## src/rtl/nano_int_ctrl_n.sv

```systemverilog
// N-channel external interrupt controller: synchronised edge/level capture, io-mapped
// MASK/PEND/POL/TRIG/STAT/EOI registers, fixed-priority arbitration and a single in-service FSM.
module nano_int_ctrl_n #(
    parameter int          N_CH        = 3,
    parameter int          SYNC_STAGES = 2,
    parameter logic [7:0]  BASE_ADD    = 8'h00
) (
    input  logic            CLK,
    input  logic            NRST,
    input  logic [7:0]      add,
    input  logic [7:0]      data_i,
    input  logic            we,
    output logic [7:0]      data_o,
    input  logic [N_CH-1:0] eint,
    input  logic            ack,
    output logic            irq,
    output logic [2:0]      irq_id,
    output logic [N_CH-1:0] int_vec
);

    typedef enum logic [1:0] {
        IDLE   = 2'b00,
        REQ    = 2'b01,
        BUSY   = 2'b10,
        UNUSED = 2'b11
    } state_t;

    logic [SYNC_STAGES-1:0][N_CH-1:0] sync_q, sync_d;
    logic [N_CH-1:0] prev_q, prev_d;
    logic [N_CH-1:0] mask_q, mask_d, pend_q, pend_d, pol_q, pol_d, trig_q, trig_d;
    state_t          state_q, state_d;
    logic            irq_q, irq_d;
    logic [2:0]      irq_id_q, irq_id_d;
    logic [N_CH-1:0] int_vec_q, int_vec_d;
    logic [7:0]      data_o_q, data_o_d;

    logic [7:0]      off;
    logic [N_CH-1:0] s, hit, cand, w1c, ack_clr;
    logic [2:0]      pri;
    logic            any_cand, eoi_wr;

    assign off      = add - BASE_ADD;
    assign s        = sync_q[SYNC_STAGES-1];
    // Normalise by POL so a single "0 -> 1" test covers both rising and falling edges.
    assign hit      = (s ^ pol_q) & ~(prev_q ^ pol_q);
    assign cand     = pend_q & mask_q;
    assign any_cand = |cand;
    assign w1c      = (we && off == 8'd1) ? data_i[N_CH-1:0] : '0;
    assign eoi_wr   = we && off == 8'd5;

    always_comb begin
        pri = 3'd0;
        for (int i = N_CH - 1; i >= 0; i--) begin
            if (cand[i]) pri = 3'(i);
        end
    end

    always_comb begin
        state_d = state_q;
        ack_clr = '0;
        case (state_q)
            IDLE: if (any_cand) state_d = REQ;
            REQ: begin
                if (!any_cand) begin
                    state_d = IDLE;
                end else if (ack) begin
                    state_d = BUSY;
                    for (int i = 0; i < N_CH; i++) begin
                        if (irq_id_q == 3'(i)) ack_clr[i] = 1'b1;
                    end
                end
            end
            BUSY:    if (eoi_wr) state_d = IDLE;
            default: state_d = IDLE;
        endcase
    end

    always_comb begin
        sync_d    = sync_q;
        sync_d[0] = eint;
        for (int i = 1; i < SYNC_STAGES; i++) sync_d[i] = sync_q[i-1];
        prev_d = s;
        mask_d = (we && off == 8'd0) ? data_i[N_CH-1:0] : mask_q;
        pol_d  = (we && off == 8'd2) ? data_i[N_CH-1:0] : pol_q;
        trig_d = (we && off == 8'd3) ? data_i[N_CH-1:0] : trig_q;
        // Level channels track the pin; edge channels latch, and a new hit beats any clear.
        for (int i = 0; i < N_CH; i++) begin
            if (trig_q[i]) pend_d[i] = s[i] ^ pol_q[i];
            else           pend_d[i] = (pend_q[i] & ~w1c[i] & ~ack_clr[i]) | hit[i];
        end
    end

    always_comb begin
        irq_d     = (state_d == REQ);
        irq_id_d  = 3'd0;
        int_vec_d = '0;
        if (state_d == REQ)       irq_id_d = pri;
        else if (state_d == BUSY) irq_id_d = irq_id_q;
        for (int i = 0; i < N_CH; i++) begin
            if (irq_d && irq_id_d == 3'(i)) int_vec_d[i] = 1'b1;
        end
        case (off)
            8'd0:    data_o_d = 8'(mask_q);
            8'd1:    data_o_d = 8'(pend_q);
            8'd2:    data_o_d = 8'(pol_q);
            8'd3:    data_o_d = 8'(trig_q);
            8'd4:    data_o_d = {irq_q, state_q, 2'b00, irq_id_q};
            default: data_o_d = 8'h00;
        endcase
    end

    always_ff @(posedge CLK) begin
        if (!NRST) begin
            sync_q    <= '0;
            prev_q    <= '0;
            mask_q    <= '0;
            pend_q    <= '0;
            pol_q     <= '0;
            trig_q    <= '0;
            state_q   <= IDLE;
            irq_q     <= 1'b0;
            irq_id_q  <= 3'd0;
            int_vec_q <= '0;
            data_o_q  <= 8'h00;
        end else begin
            sync_q    <= sync_d;
            prev_q    <= prev_d;
            mask_q    <= mask_d;
            pend_q    <= pend_d;
            pol_q     <= pol_d;
            trig_q    <= trig_d;
            state_q   <= state_d;
            irq_q     <= irq_d;
            irq_id_q  <= irq_id_d;
            int_vec_q <= int_vec_d;
            data_o_q  <= data_o_d;
        end
    end

    assign data_o  = data_o_q;
    assign irq     = irq_q;
    assign irq_id  = irq_id_q;
    assign int_vec = int_vec_q;

endmodule

```

## config.mk

```make
export PLATFORM = ihp-sg13g2
export DESIGN_NAME = nano_int_ctrl_n
export DESIGN_NICKNAME = d
export VERILOG_FILES = /design/src/rtl/nano_int_ctrl_n.sv
export SDC_FILE = /design/constraint.sdc
export NUM_CORES = 1
export LEC_CHECK = 0
export BUFFER_PORTS_ARGS = -buffer_cell sg13g2_buf_2
export CAP_MARGIN = 20
export CORE_MARGIN = 35
export CORE_UTILIZATION = 35
export DETAILED_ROUTE_END_ITERATION = 8
export GPL_ROUTABILITY_DRIVEN = 0
export PLACE_DENSITY = 0.68
export SLEW_MARGIN = 10
export SYNTH_ARGS = -nofsm -noshare
export SYNTH_HDL_FRONTEND = slang
export SYNTH_SLANG_ARGS = --single-unit
```

## constraint.sdc

```tcl
create_clock -name CLK -period 2.05 [get_ports CLK]
set_input_delay 0.41 -clock CLK [delete_from_list [all_inputs] [get_ports CLK]]
set_output_delay 0.41 -clock CLK [all_outputs]
set_load 0.02 [all_outputs]
```

==> implementation parameters, run 1 <==
Parameter                              Value

Run status
  Outcome    finished clean

CTS
  Number of buffers created by CTS    9
  CTS clock-pin slew for the worst setup and hold paths    0.04 ns
  TritonCTS clock tree    done
  Later-pin clock latency in the skew report    ~0.22 ns
  # resized after CTS    0
  Clock tree root buffer cell    sg13g2_buf_4
  H-tree lvl count    3
  Count of buffers added by post-CTS timing repair for setup    0
  TritonCTS sink count    34
  Number of buffers added to fix hold violations after cts    0
  Maximum clock insertion buffer count    2

Synthesis
  Post-Synthesis Cell Area    2960 um^2
  Warning count from the yosys run    1
  Most used DFF post-synth    sg13g2_dfrbpq_1
  Count of mapped cells out of synthesis    between 150 and 200
  Area share of the leading cell type in the synthesized netlist    56.2%
  Flop and latch count out of synthesis    34
  Count of unique library cells instantiated by Yosys    26
  Ranking of synthesized cells by area    sg13g2_dfrbpq_1 56%, sg13g2_and2_1 6.7%, sg13g2_mux2_1 5.5%
  Biggest area consumer among synthesized cells    sg13g2_dfrbpq_1
  Share of synthesized area occupied by flip-flops and latches    56.2%
  Post-Synthesis Mean Instance Area    between 15 and 20 um^2

Worst setup path
  Critical Path Fanout Max    7
  Kind of end point of the critical path    register
  Type of the setup path with the least slack    in2reg
  Reg2reg start    pend_q[0]
  Data required time of the critical path    2.16 ns
  Terminus of the critical flop-to-flop path    irq_id[0]
  Worst endpoint data arrival time    1.40 ns
  Kind of start point of the critical path    input port
  Worst reg-to-reg path cell count    4
  Worst reg2reg setup slack    1.17 ns

Final layout
  Layout net count    249
  Layout Cell Area excl Fill    3620 um^2
  Non-filler cells in the finished layout    230
  Count of antenna diodes in the layout    0
  Total of fill cells in the finished design    481
  Proportion of layout cells with a drive suffix above 1    17.4%
  Relative area change from synthesis to final layout    22.0%
  Total area of sequential cells    1670 um^2
  Area used by multi-input combinational logic    1180 um^2

Timing
  Maximum clock rate    776 MHz
  Number of slew-limit violations in the final report    0
  Final min period    1.29 ns
  Rel. slew slack    88.1%
  Clock Skew    0.00173 ns
  Worst-Margin Slew    between 0.2 and 0.3 ns
  Setup TNS    0 ns
  Post-Route Hold Slack    0.261 ns
  Setup repair after global routing missed its margin    false
  Pins over their fanout limit    0
  Share of the clock period used by the worst path after layout    around 63%
  Setup violations, final    0
  Hold Violations, Final    0

Drt
  Routed len/inst    23.3 um
  Total Wirelength    5.36 mm
  Vias post-DR    approximately 1,200
  DRC errors left    0
  Number of nets still failing antenna checks after routing    0
  Detailed Routing Iterations Pass 1    4
  Iteration-0 DRC Markers    39
  Mean number of vias per cell    5.05

Die
  Placement Rows    23
  DIE AREA    ~26,000 um^2
  Placeable core area    approximately 8000 um^2
  Die outline width    ~160 um
  Height of the chip    162 um
  # Taps    0
  Count of pins on the block boundary    38
  Initial Util    37.2%

Run
  Max-capacitance violation count    0

Power
  Leakage dissipation    286 nW
  Power density cells    356 nW/um^2
  IR Drop Worst-Case VDD    0.00419 V

Hold path
  Hold EP    prev_d[0]
  Min-delay worst type    reg2reg
  Beginning of the worst hold path    sync_d[3]
  Cell count of the worst hold path    1

GRT
  GRT Overall Usage    2.95%
  Wire length of the first global-routing pass    8.14 mm
  Number of antenna violations at the first check in global routing    0
  Remaining global-route overflow    0
  Vias in the first global route    1,204
  Largest net degree at the start of global routing    9

Place
  Instance area after placement    3450 um^2
  Half-perimeter wire length after placement    4.31 mm
  Count of input and output buffers    30
  Placed cells    215
==> metrics by stage <==
step                      worst slack, ns  util [%]  total power, W
after floorplan                     0.780         -        0.000957
after global placement              0.530      43.3        0.000974
after detailed placement            0.505      43.3        0.000976
after CTS                           0.748      45.4         0.00130
after global routing                0.696      45.4         0.00134
final                               0.762      45.4         0.00129
==> area by class of cell <==
cell class,count,area share (%)
tie,36,7.23
inverter,6,0.903
multi-input combinational,104,32.8
clock buffer,9,3.61
sequential,34,46.1
clock inverter,6,0.903
timing repair buffer,35,8.53
==> synth_stat cells, types with 4 or more instances <==
cell,n
sg13g2_a22oi_1,5
sg13g2_and2_1,22
sg13g2_buf_1,9
sg13g2_dfrbpq_1,34
sg13g2_inv_1,6
sg13g2_mux2_1,9
sg13g2_nand2_1,11
sg13g2_nand3b_1,4
sg13g2_nand4_1,5
sg13g2_nor2_1,8
sg13g2_nor2b_1,8
sg13g2_o21ai_1,10
==> state kept, by name, summed over array words and instances, names as in the netlist <==
name / cells
data_o: 5
int_vec: 3
irq: 1
irq_id: 3
mask_q: 3
pend_q: 3
pol_q: 3
prev_d: 3
prev_q: 3
state_q: 1
sync_d: 3
trig_q: 3
==> where the power goes <==
group	switching, W	internal [W]
Combinational	0.0000293	0.0000258
Clock	0.000153	0.000169
Sequential	0.00000389	0.000907
Total	0.000186	0.00110
==> metal layers <==
metal | wire length [um] | track usage (%) | vias up
Metal2 | 2660 | 6.51 | 479
Metal4 | 73 | 0.0168 | 2
Metal1 | - | - | 667
Metal3 | 2620 | 5.36 | 13
Metal5 | 13 | 0 | -
==> cell families (layout without fill, tap and decap cells) <==
kind of cell / count (synthesis) / in the layout / share of synthesized area, %
mux: 12 / 12 / 9.37
simple gates: 69 / 69 / 22.0
buf+inv: 15 / 56 / 3.31
compound gates: 17 / 17 / 5.63
flops: 34 / 34 / 56.2
xor+xnor: 6 / 6 / 2.94
other cells: 2 / 36 / 0.490
==> how the worst max path moves through the flow <==
stage,from,to,slack [ns]
floorplan,add[1],pol_q[0],0.78
global placement,add[6],mask_q[2],0.53
detailed placement,add[6],mask_q[1],0.50
CTS,add[6],mask_q[1],0.75
global route,add[6],mask_q[1],0.70
finish,add[6],pol_q[0],0.76
==> critical path, stage by stage <==
cell            delay, ns
sg13g2_buf_2         0.06
sg13g2_nor4_2        0.28
sg13g2_nand4_1       0.35
sg13g2_mux2_1        0.21
sg13g2_and2_1        0.08
==> layout by cell type (no fill, tap or decap), types with 4 or more instances in the layout <==
cell and instances:
sg13g2_nor2b_1 8, sg13g2_buf_2 30, sg13g2_inv_1 12, sg13g2_nor2_1 8
sg13g2_nand3b_1 4, sg13g2_tiehi 34, sg13g2_buf_1 5, sg13g2_nand2_1 11
sg13g2_buf_4 9, sg13g2_and2_1 22, sg13g2_dfrbpq_1 34, sg13g2_a22oi_1 5
sg13g2_o21ai_1 10, sg13g2_nand4_1 5, sg13g2_mux2_1 9
(Power assumes the default switching activity.)
==> run 2: changes to the inputs <==
--- a/config.mk
+++ b/config.mk
@@ -5,6 +5,7 @@
 export SDC_FILE = /design/constraint.sdc
 export NUM_CORES = 1
 export LEC_CHECK = 0
+export ABC_AREA = 1
 export BUFFER_PORTS_ARGS = -buffer_cell sg13g2_buf_2
 export CAP_MARGIN = 20
 export CORE_MARGIN = 35
==> constraint.sdc (replaced) <==
create_clock -name CLK -period 1.2 [get_ports CLK]
set_input_delay 0.24 -clock CLK [delete_from_list [all_inputs] [get_ports CLK]]
set_output_delay 0.24 -clock CLK [all_outputs]
set_load 0.02 [all_outputs]
==> implementation parameters, run 2 <==
Parameter                              Value

CTS
  # resized after CTS    0
  TritonCTS clock tree    done
  Count of buffers added by post-CTS timing repair for setup    0
  Clock tree root buffer cell    sg13g2_buf_4
  Later-pin clock latency in the skew report    ~0.23 ns
  Number of buffers created by CTS    9
  CTS clock-pin slew for the worst setup and hold paths    0.04 ns
  TritonCTS sink count    34
  Number of buffers added to fix hold violations after cts    0
  Maximum clock insertion buffer count    2
  H-tree lvl count    3

Timing
  Rel. slew slack    91.2%
  Setup TNS    0 ns
  Hold Violations, Final    0
  Setup violations, final    0
  Setup repair after global routing missed its margin    false
  Pins over their fanout limit    0
  Number of slew-limit violations in the final report    0
  Final min period    0.979 ns
  Worst-Margin Slew    approximately 0.22 ns
  Share of the clock period used by the worst path after layout    81.6%
  Clock Skew    0.00999 ns
  Maximum clock rate    1020 MHz

Worst setup path
  Kind of end point of the critical path    register
  Kind of start point of the critical path    register
  Worst endpoint data arrival time    1.09 ns
  Max stage delay on crit path    around 0.21 ns
  Data required time of the critical path    1.31 ns
  Type of the setup path with the least slack    reg2reg
  Critical path cell sequence    nand2_1 > nand3_1 > nand3_1 > inv_1 > nand4_1 > nand2_1 > nor2_1
  Slowest stage cell on the critical path    sg13g2_dfrbpq_1
  Critical Path Fanout Max    3

Final layout
  Layout net count    between 300 and 400
  Count of antenna diodes in the layout    0
  Most common library cell in the layout ignoring fill and taps    sg13g2_nand2_1
  Proportion of layout cells with a drive suffix above 1    18.0%
  Most frequent cells in the layout    35 x sg13g2_nand2_1, 34 x sg13g2_dfrbpq_1, 34 x sg13g2_tiehi, 34 x sg13g2_buf_2, 33 x sg13g2_inv_1
  Relative area change from synthesis to final layout    23.8%
  Total of fill cells in the finished design    between 500 and 600
  Max reg flops    5

Drt
  Length of routed wiring on Metal2    3.06 mm
  Mean number of vias per cell    4.94
  Length of routed Metal3 wiring    2.65 mm
  Vias post-DR    about 1,400
  Iteration-0 DRC Markers    81
  Routed len/inst    20.1 um
  Number of nets still failing antenna checks after routing    0
  Detailed Routing Iterations Pass 1    4
  Total Wirelength    roughly 5.8 mm
  DRC errors left    0
  WL Metal4    112 um

GRT
  Vias in the first global route    1,454
  Wire length of the first global-routing pass    8.97 mm
  Remaining global-route overflow    0
  GRT Overall Usage    3.11%
  Largest net degree at the start of global routing    9
  Number of antenna violations at the first check in global routing    0

Die
  Die outline width    163 um
  DIE AREA    26,700 um^2
  Initial Util    37.7%
  # Taps    0
  Count of pins on the block boundary    38
  Placeable core area    8100 um^2
  Placement Rows    23
  Height of the chip    163 um

Synthesis
  Post-Synthesis Mean Instance Area    14.9 um^2
  Post-Synthesis Cell Area    3050 um^2
  Warning count from the yosys run    1
  Flop and latch count out of synthesis    34
  Leading cell types by count after synthesis    35 x sg13g2_nand2_1, 34 x sg13g2_dfrbpq_1, 27 x sg13g2_inv_1
  Share of synthesized area occupied by flip-flops and latches    a little over half
  Most repeated cell in the gate-level netlist after synthesis    sg13g2_nand2_1
  Biggest area consumer among synthesized cells    sg13g2_dfrbpq_1
  Count of unique library cells instantiated by Yosys    19
  Ranking of synthesized cells by area    sg13g2_dfrbpq_1 55%, sg13g2_nand2_1 8.3%, sg13g2_nand3_1 6.5%
  Most used DFF post-synth    sg13g2_dfrbpq_1
  Count of mapped cells out of synthesis    205
  Area share of the leading cell type in the synthesized netlist    approximately 55%

Power
  Power density cells    588 nW/um^2
  Total power    0.00222 W
  IR Drop Worst-Case VDD    0.0108 V
  Leakage dissipation    280 nW

Hold path
  Min-delay worst type    in2reg

Run
  Max-capacitance violation count    0

Place
  Count of input and output buffers    30
  Half-perimeter wire length after placement    around 4.8 mm

Run status
  Outcome    finished clean
==> run 2: cell types whose count changed in the layout (fill, tap and decap cells not counted), sizes merged, moves of 14 or more <==
cell   change
and2      -22
nand3     +21
nand2     +25
nor2      +14
inv       +22
a21oi     +14
==> run 2: report_power, final <==
group / switching (W) / internal [W] / total (W)
combinational: 0.0000563 / 0.0000331 / 0.0000894
clock: 0.000288 / 0.000290 / 0.000577
sequential: 0.00000588 / 0.00155 / 0.00155
total: 0.000350 / 0.00187 / 0.00222
==> run 2: kinds of logic (layout without fill, tap and decap cells) <==
kind of cell | after synthesis | count (layout) | share of synthesized area [%]
flip-flops | 34 | 34 | 54.5
other | 2 | 36 | 0.475
buffers and inverters | 33 | 83 | 6.36
AND/OR/NAND/NOR | 108 | 108 | 30.3
AO/OA/AOI/OAI | 28 | 28 | 8.32
==> run 2: layer usage <==
layer | share of wire [%] | track usage (%)
Metal5 | 0 | 0
Metal3 | 46 | 5.09
Metal4 | 1.9 | 0
Metal2 | 53 | 7.62
==> run 2: worst max-delay path, delay by kind of cell, from the launching register on <==
family,cells,cell delay (ns)
buf+inv,1,0.06
flops,1,0.21
simple gates,6,0.59
==> run 2: worst paths after layout <==
check	from	to	slack (ns)	cells past startpoint
max	mask_q[0]	int_vec[0]	0.22	7
min	eint[0]	sync_d[3]	0.16	3
max reg2reg	mask_q[0]	int_vec[0]	0.22	7
min reg2reg	sync_d[4]	prev_d[1]	0.26	2
==> run 2: metrics by stage <==
stage	instances	cell area, um^2	hold slack (ns)	util (%)	setup WS, ns
after detailed placement	274	3620	0.248	44.7	0.0567
after global placement	274	3620	0.246	44.7	0.0912
final	289	3780	0.157	46.7	0.221
after floorplan	239	3300	0.241	-	0.224
after CTS	289	3780	0.148	46.7	0.205
after global routing	289	3780	0.135	46.7	0.0821
==> run 2: final cells by class <==
cell class | count | area (um^2) | area share (%)
clock buffer | 9 | 131 | 3.46
clock inverter | 6 | 32.7 | 0.864
inverter | 28 | 158 | 4.18
multi-input combinational | 136 | 1180 | 31.2
sequential | 34 | 1670 | 44.1
tie | 36 | 261 | 6.91
timing repair buffer | 40 | 352 | 9.31
==> run 3: changes to the inputs <==
--- a/config.mk
+++ b/config.mk
@@ -5,14 +5,14 @@
 export SDC_FILE = /design/constraint.sdc
 export NUM_CORES = 1
 export LEC_CHECK = 0
-export ABC_AREA = 1
+export ABC_AREA = 0
 export BUFFER_PORTS_ARGS = -buffer_cell sg13g2_buf_2
 export CAP_MARGIN = 20
 export CORE_MARGIN = 35
 export CORE_UTILIZATION = 35
 export DETAILED_ROUTE_END_ITERATION = 8
 export GPL_ROUTABILITY_DRIVEN = 0
-export PLACE_DENSITY = 0.68
+export PLACE_DENSITY = 0.7
 export SLEW_MARGIN = 10
 export SYNTH_ARGS = -nofsm -noshare
 export SYNTH_HDL_FRONTEND = slang
==> constraint.sdc (replaced) <==
create_clock -name CLK -period 0.88 [get_ports CLK]
set_input_delay 0.176 -clock CLK [delete_from_list [all_inputs] [get_ports CLK]]
set_output_delay 0.176 -clock CLK [all_outputs]
set_load 0.02 [all_outputs]
==> implementation parameters, run 3 (same netlist as run 1, synthesis figures left out) <==
Parameter                              Value

Run status
  Outcome    finished clean

Drt
  Vias post-DR    1,233
  Mean number of vias per cell    4.87
  DRC errors left    0
  Detailed Routing Iterations Pass 1    4
  Routed len/inst    23.4 um
  Iteration-0 DRC Markers    29
  Total Wirelength    5.92 mm
  Number of nets still failing antenna checks after routing    0

Final layout
  Non-filler cells in the finished layout    approximately 250
  Final standard cell utilization of the core    49.1%
  Count of antenna diodes in the layout    0
  Proportion of layout cells with a drive suffix above 1    a little over a fifth
  Max reg flops    5
  Layout Cell Area excl Fill    3920 um^2
  Layout net count    around 270
  Most common library cell in the layout ignoring fill and taps    sg13g2_tiehi
  Relative area change from synthesis to final layout    32.1%
  Most frequent cells in the layout    34 x sg13g2_tiehi, 32 x sg13g2_dfrbpq_1, 31 x sg13g2_buf_2
  Total of fill cells in the finished design    ~460

Worst setup path
  Family with the most delay on the worst path    simple AND/OR/NAND/NOR gates
  Worst reg2reg setup slack    0.04 ns
  Terminus of the critical flop-to-flop path    pend_q[1]
  Buffers plus inverters on the worst setup path    2
  Max stage delay on crit path    roughly 0.20 ns
  Worst endpoint data arrival time    0.98 ns
  Kind of start point of the critical path    input port
  Reg2reg start    pend_q[1]
  Worst reg-to-reg path cell count    4
  Slowest stage cell on the critical path    sg13g2_nor4_2
  Critical Path Fanout Max    4
  Critical path cell sequence    buf_16 > nor4_2 > buf_2 > nand4_1 > a22oi_1 > o21ai_1
  Kind of end point of the critical path    register
  Type of the setup path with the least slack    in2reg
  Data required time of the critical path    0.98 ns

Timing
  Hold Violations, Final    0
  Number of slew-limit violations in the final report    0
  Worst-Margin Slew    between 0.15 and 0.2 ns
  Final min period    just under 0.9 ns
  Setup violations, final    0
  Setup repair after global routing missed its margin    true
  Share of the clock period used by the worst path after layout    between 90 and 100%
  Maximum clock rate    1140 MHz
  Post-Route Hold Slack    0.0979 ns
  Rel. slew slack    92.7%
  Pins over their fanout limit    0
  Clock Skew    0.00481 ns

CTS
  Maximum clock insertion buffer count    2
  TritonCTS clock tree    done
  TritonCTS sink count    34
  CTS clock-pin slew for the worst setup and hold paths    0.04 ns
  Number of buffers added to fix hold violations after cts    0
  Number of buffers created by CTS    9
  Later-pin clock latency in the skew report    0.23 ns
  Clock tree root buffer cell    sg13g2_buf_4
  H-tree lvl count    3

Run
  Max-capacitance violation count    0

GRT
  Vias in the first global route    1,276
  GRT Overall Usage    a little over 3%
  Remaining global-route overflow    0
  Wire length of the first global-routing pass    8.52 mm
  Largest net degree at the start of global routing    9
  Number of antenna violations at the first check in global routing    0

Hold path
  Beginning of the worst hold path    eint[2]
  Min-delay worst type    in2reg
  Hold EP    sync_d[5]
  Cell count of the worst hold path    2

Power
  Share of total power consumed by net switching    15.2%
  IR Drop Worst-Case VDD    0.00638 V
  Combinational share of power    5.3%
  Clk pwr share    about a quarter
  Sequential cell fraction of total power    a little over two thirds
  Leakage dissipation    ~270 nW
  Power density cells    just under 800 nW/um^2
  Internal power contribution    0.00259 W
  Total power    0.00306 W
  Net switching power figure    0.000464 W

Die
  Die outline width    162 um
  Initial Util    a little under two fifths
  Placeable core area    7970 um^2
  Height of the chip    162 um
  Count of pins on the block boundary    38
  # Taps    0
  Placement Rows    23
  DIE AREA    around 26,000 um^2

Place
  Instance area after placement    3640 um^2
  Half-perimeter wire length after placement    4.82 mm
  Placed cells    235
  Count of input and output buffers    30
[run 3: changes by cell type in the layout (fill, tap and decap cells not counted), sizes merged, moves of 14 or more]
cell / before / now
nand2: 36 / 11
and2: 0 / 22
nor2: 22 / 8
buf: 49 / 67
inv: 34 / 12
a21oi: 15 / 1
nand3: 22 / 1
[run 3: layout make-up]
| cell class | count | area [um^2] | share of cell area, % |
|---|---|---|---|
| Sequential cell | 34 | 1670 | 42.6 |
| Inverter | 6 | 32.7 | 0.834 |
| Clock inverter | 6 | 32.7 | 0.834 |
| Tie cell | 36 | 261 | 6.67 |
| Multi-Input combinational cell | 104 | 1220 | 31.1 |
| Timing Repair Buffer | 58 | 570 | 14.6 |
| Clock buffer | 9 | 131 | 3.34 |
[run 3: power by group through the flow]
stage	registers [W]	logic, W	clock network, W
floorplan	0.00214	0.0000872	0
global placement	0.00214	0.000146	0
detailed placement	0.00214	0.000148	0
CTS	0.00212	0.000150	0.000807
global route	0.00212	0.000179	0.000866
finish	0.00212	0.000163	0.000774
[run 3: worst max-delay path by stage]
stage                          from         to  depth (start not counted)
after global placement       add[6]  irq_id[0]                          6
final                        add[5]  irq_id[0]                          6
after detailed placement     add[6]  irq_id[1]                          6
after CTS                 mask_q[0]  irq_id[1]                          4
after global routing         add[5]  irq_id[0]                          6
after floorplan              add[6]   pol_q[0]                          4
[run 3: metrics by stage]
stage,TNS (ns),setup slack [ns]
floorplan,-1.15,-0.140
global placement,-3.42,-0.202
CTS,0,0.00626
global route,-0.0730,-0.0313
detailed placement,-3.92,-0.252
finish,0,0.000566
[run 3: per-layer routing]
layer   wire length (um)  GRT usage (%)
Metal2              2960           6.83
Metal3              2880           5.49
Metal4                87              0
Metal5                 0              0
[run 3: timing repair]
item,4_1_cts,5_1_grt
gates resized for setup,2,9
pin swaps,1,8
setup buffers,0,3
cloned,0,0
endpoints found under the hold margin,0,0
endpoints found under the setup margin,3,11
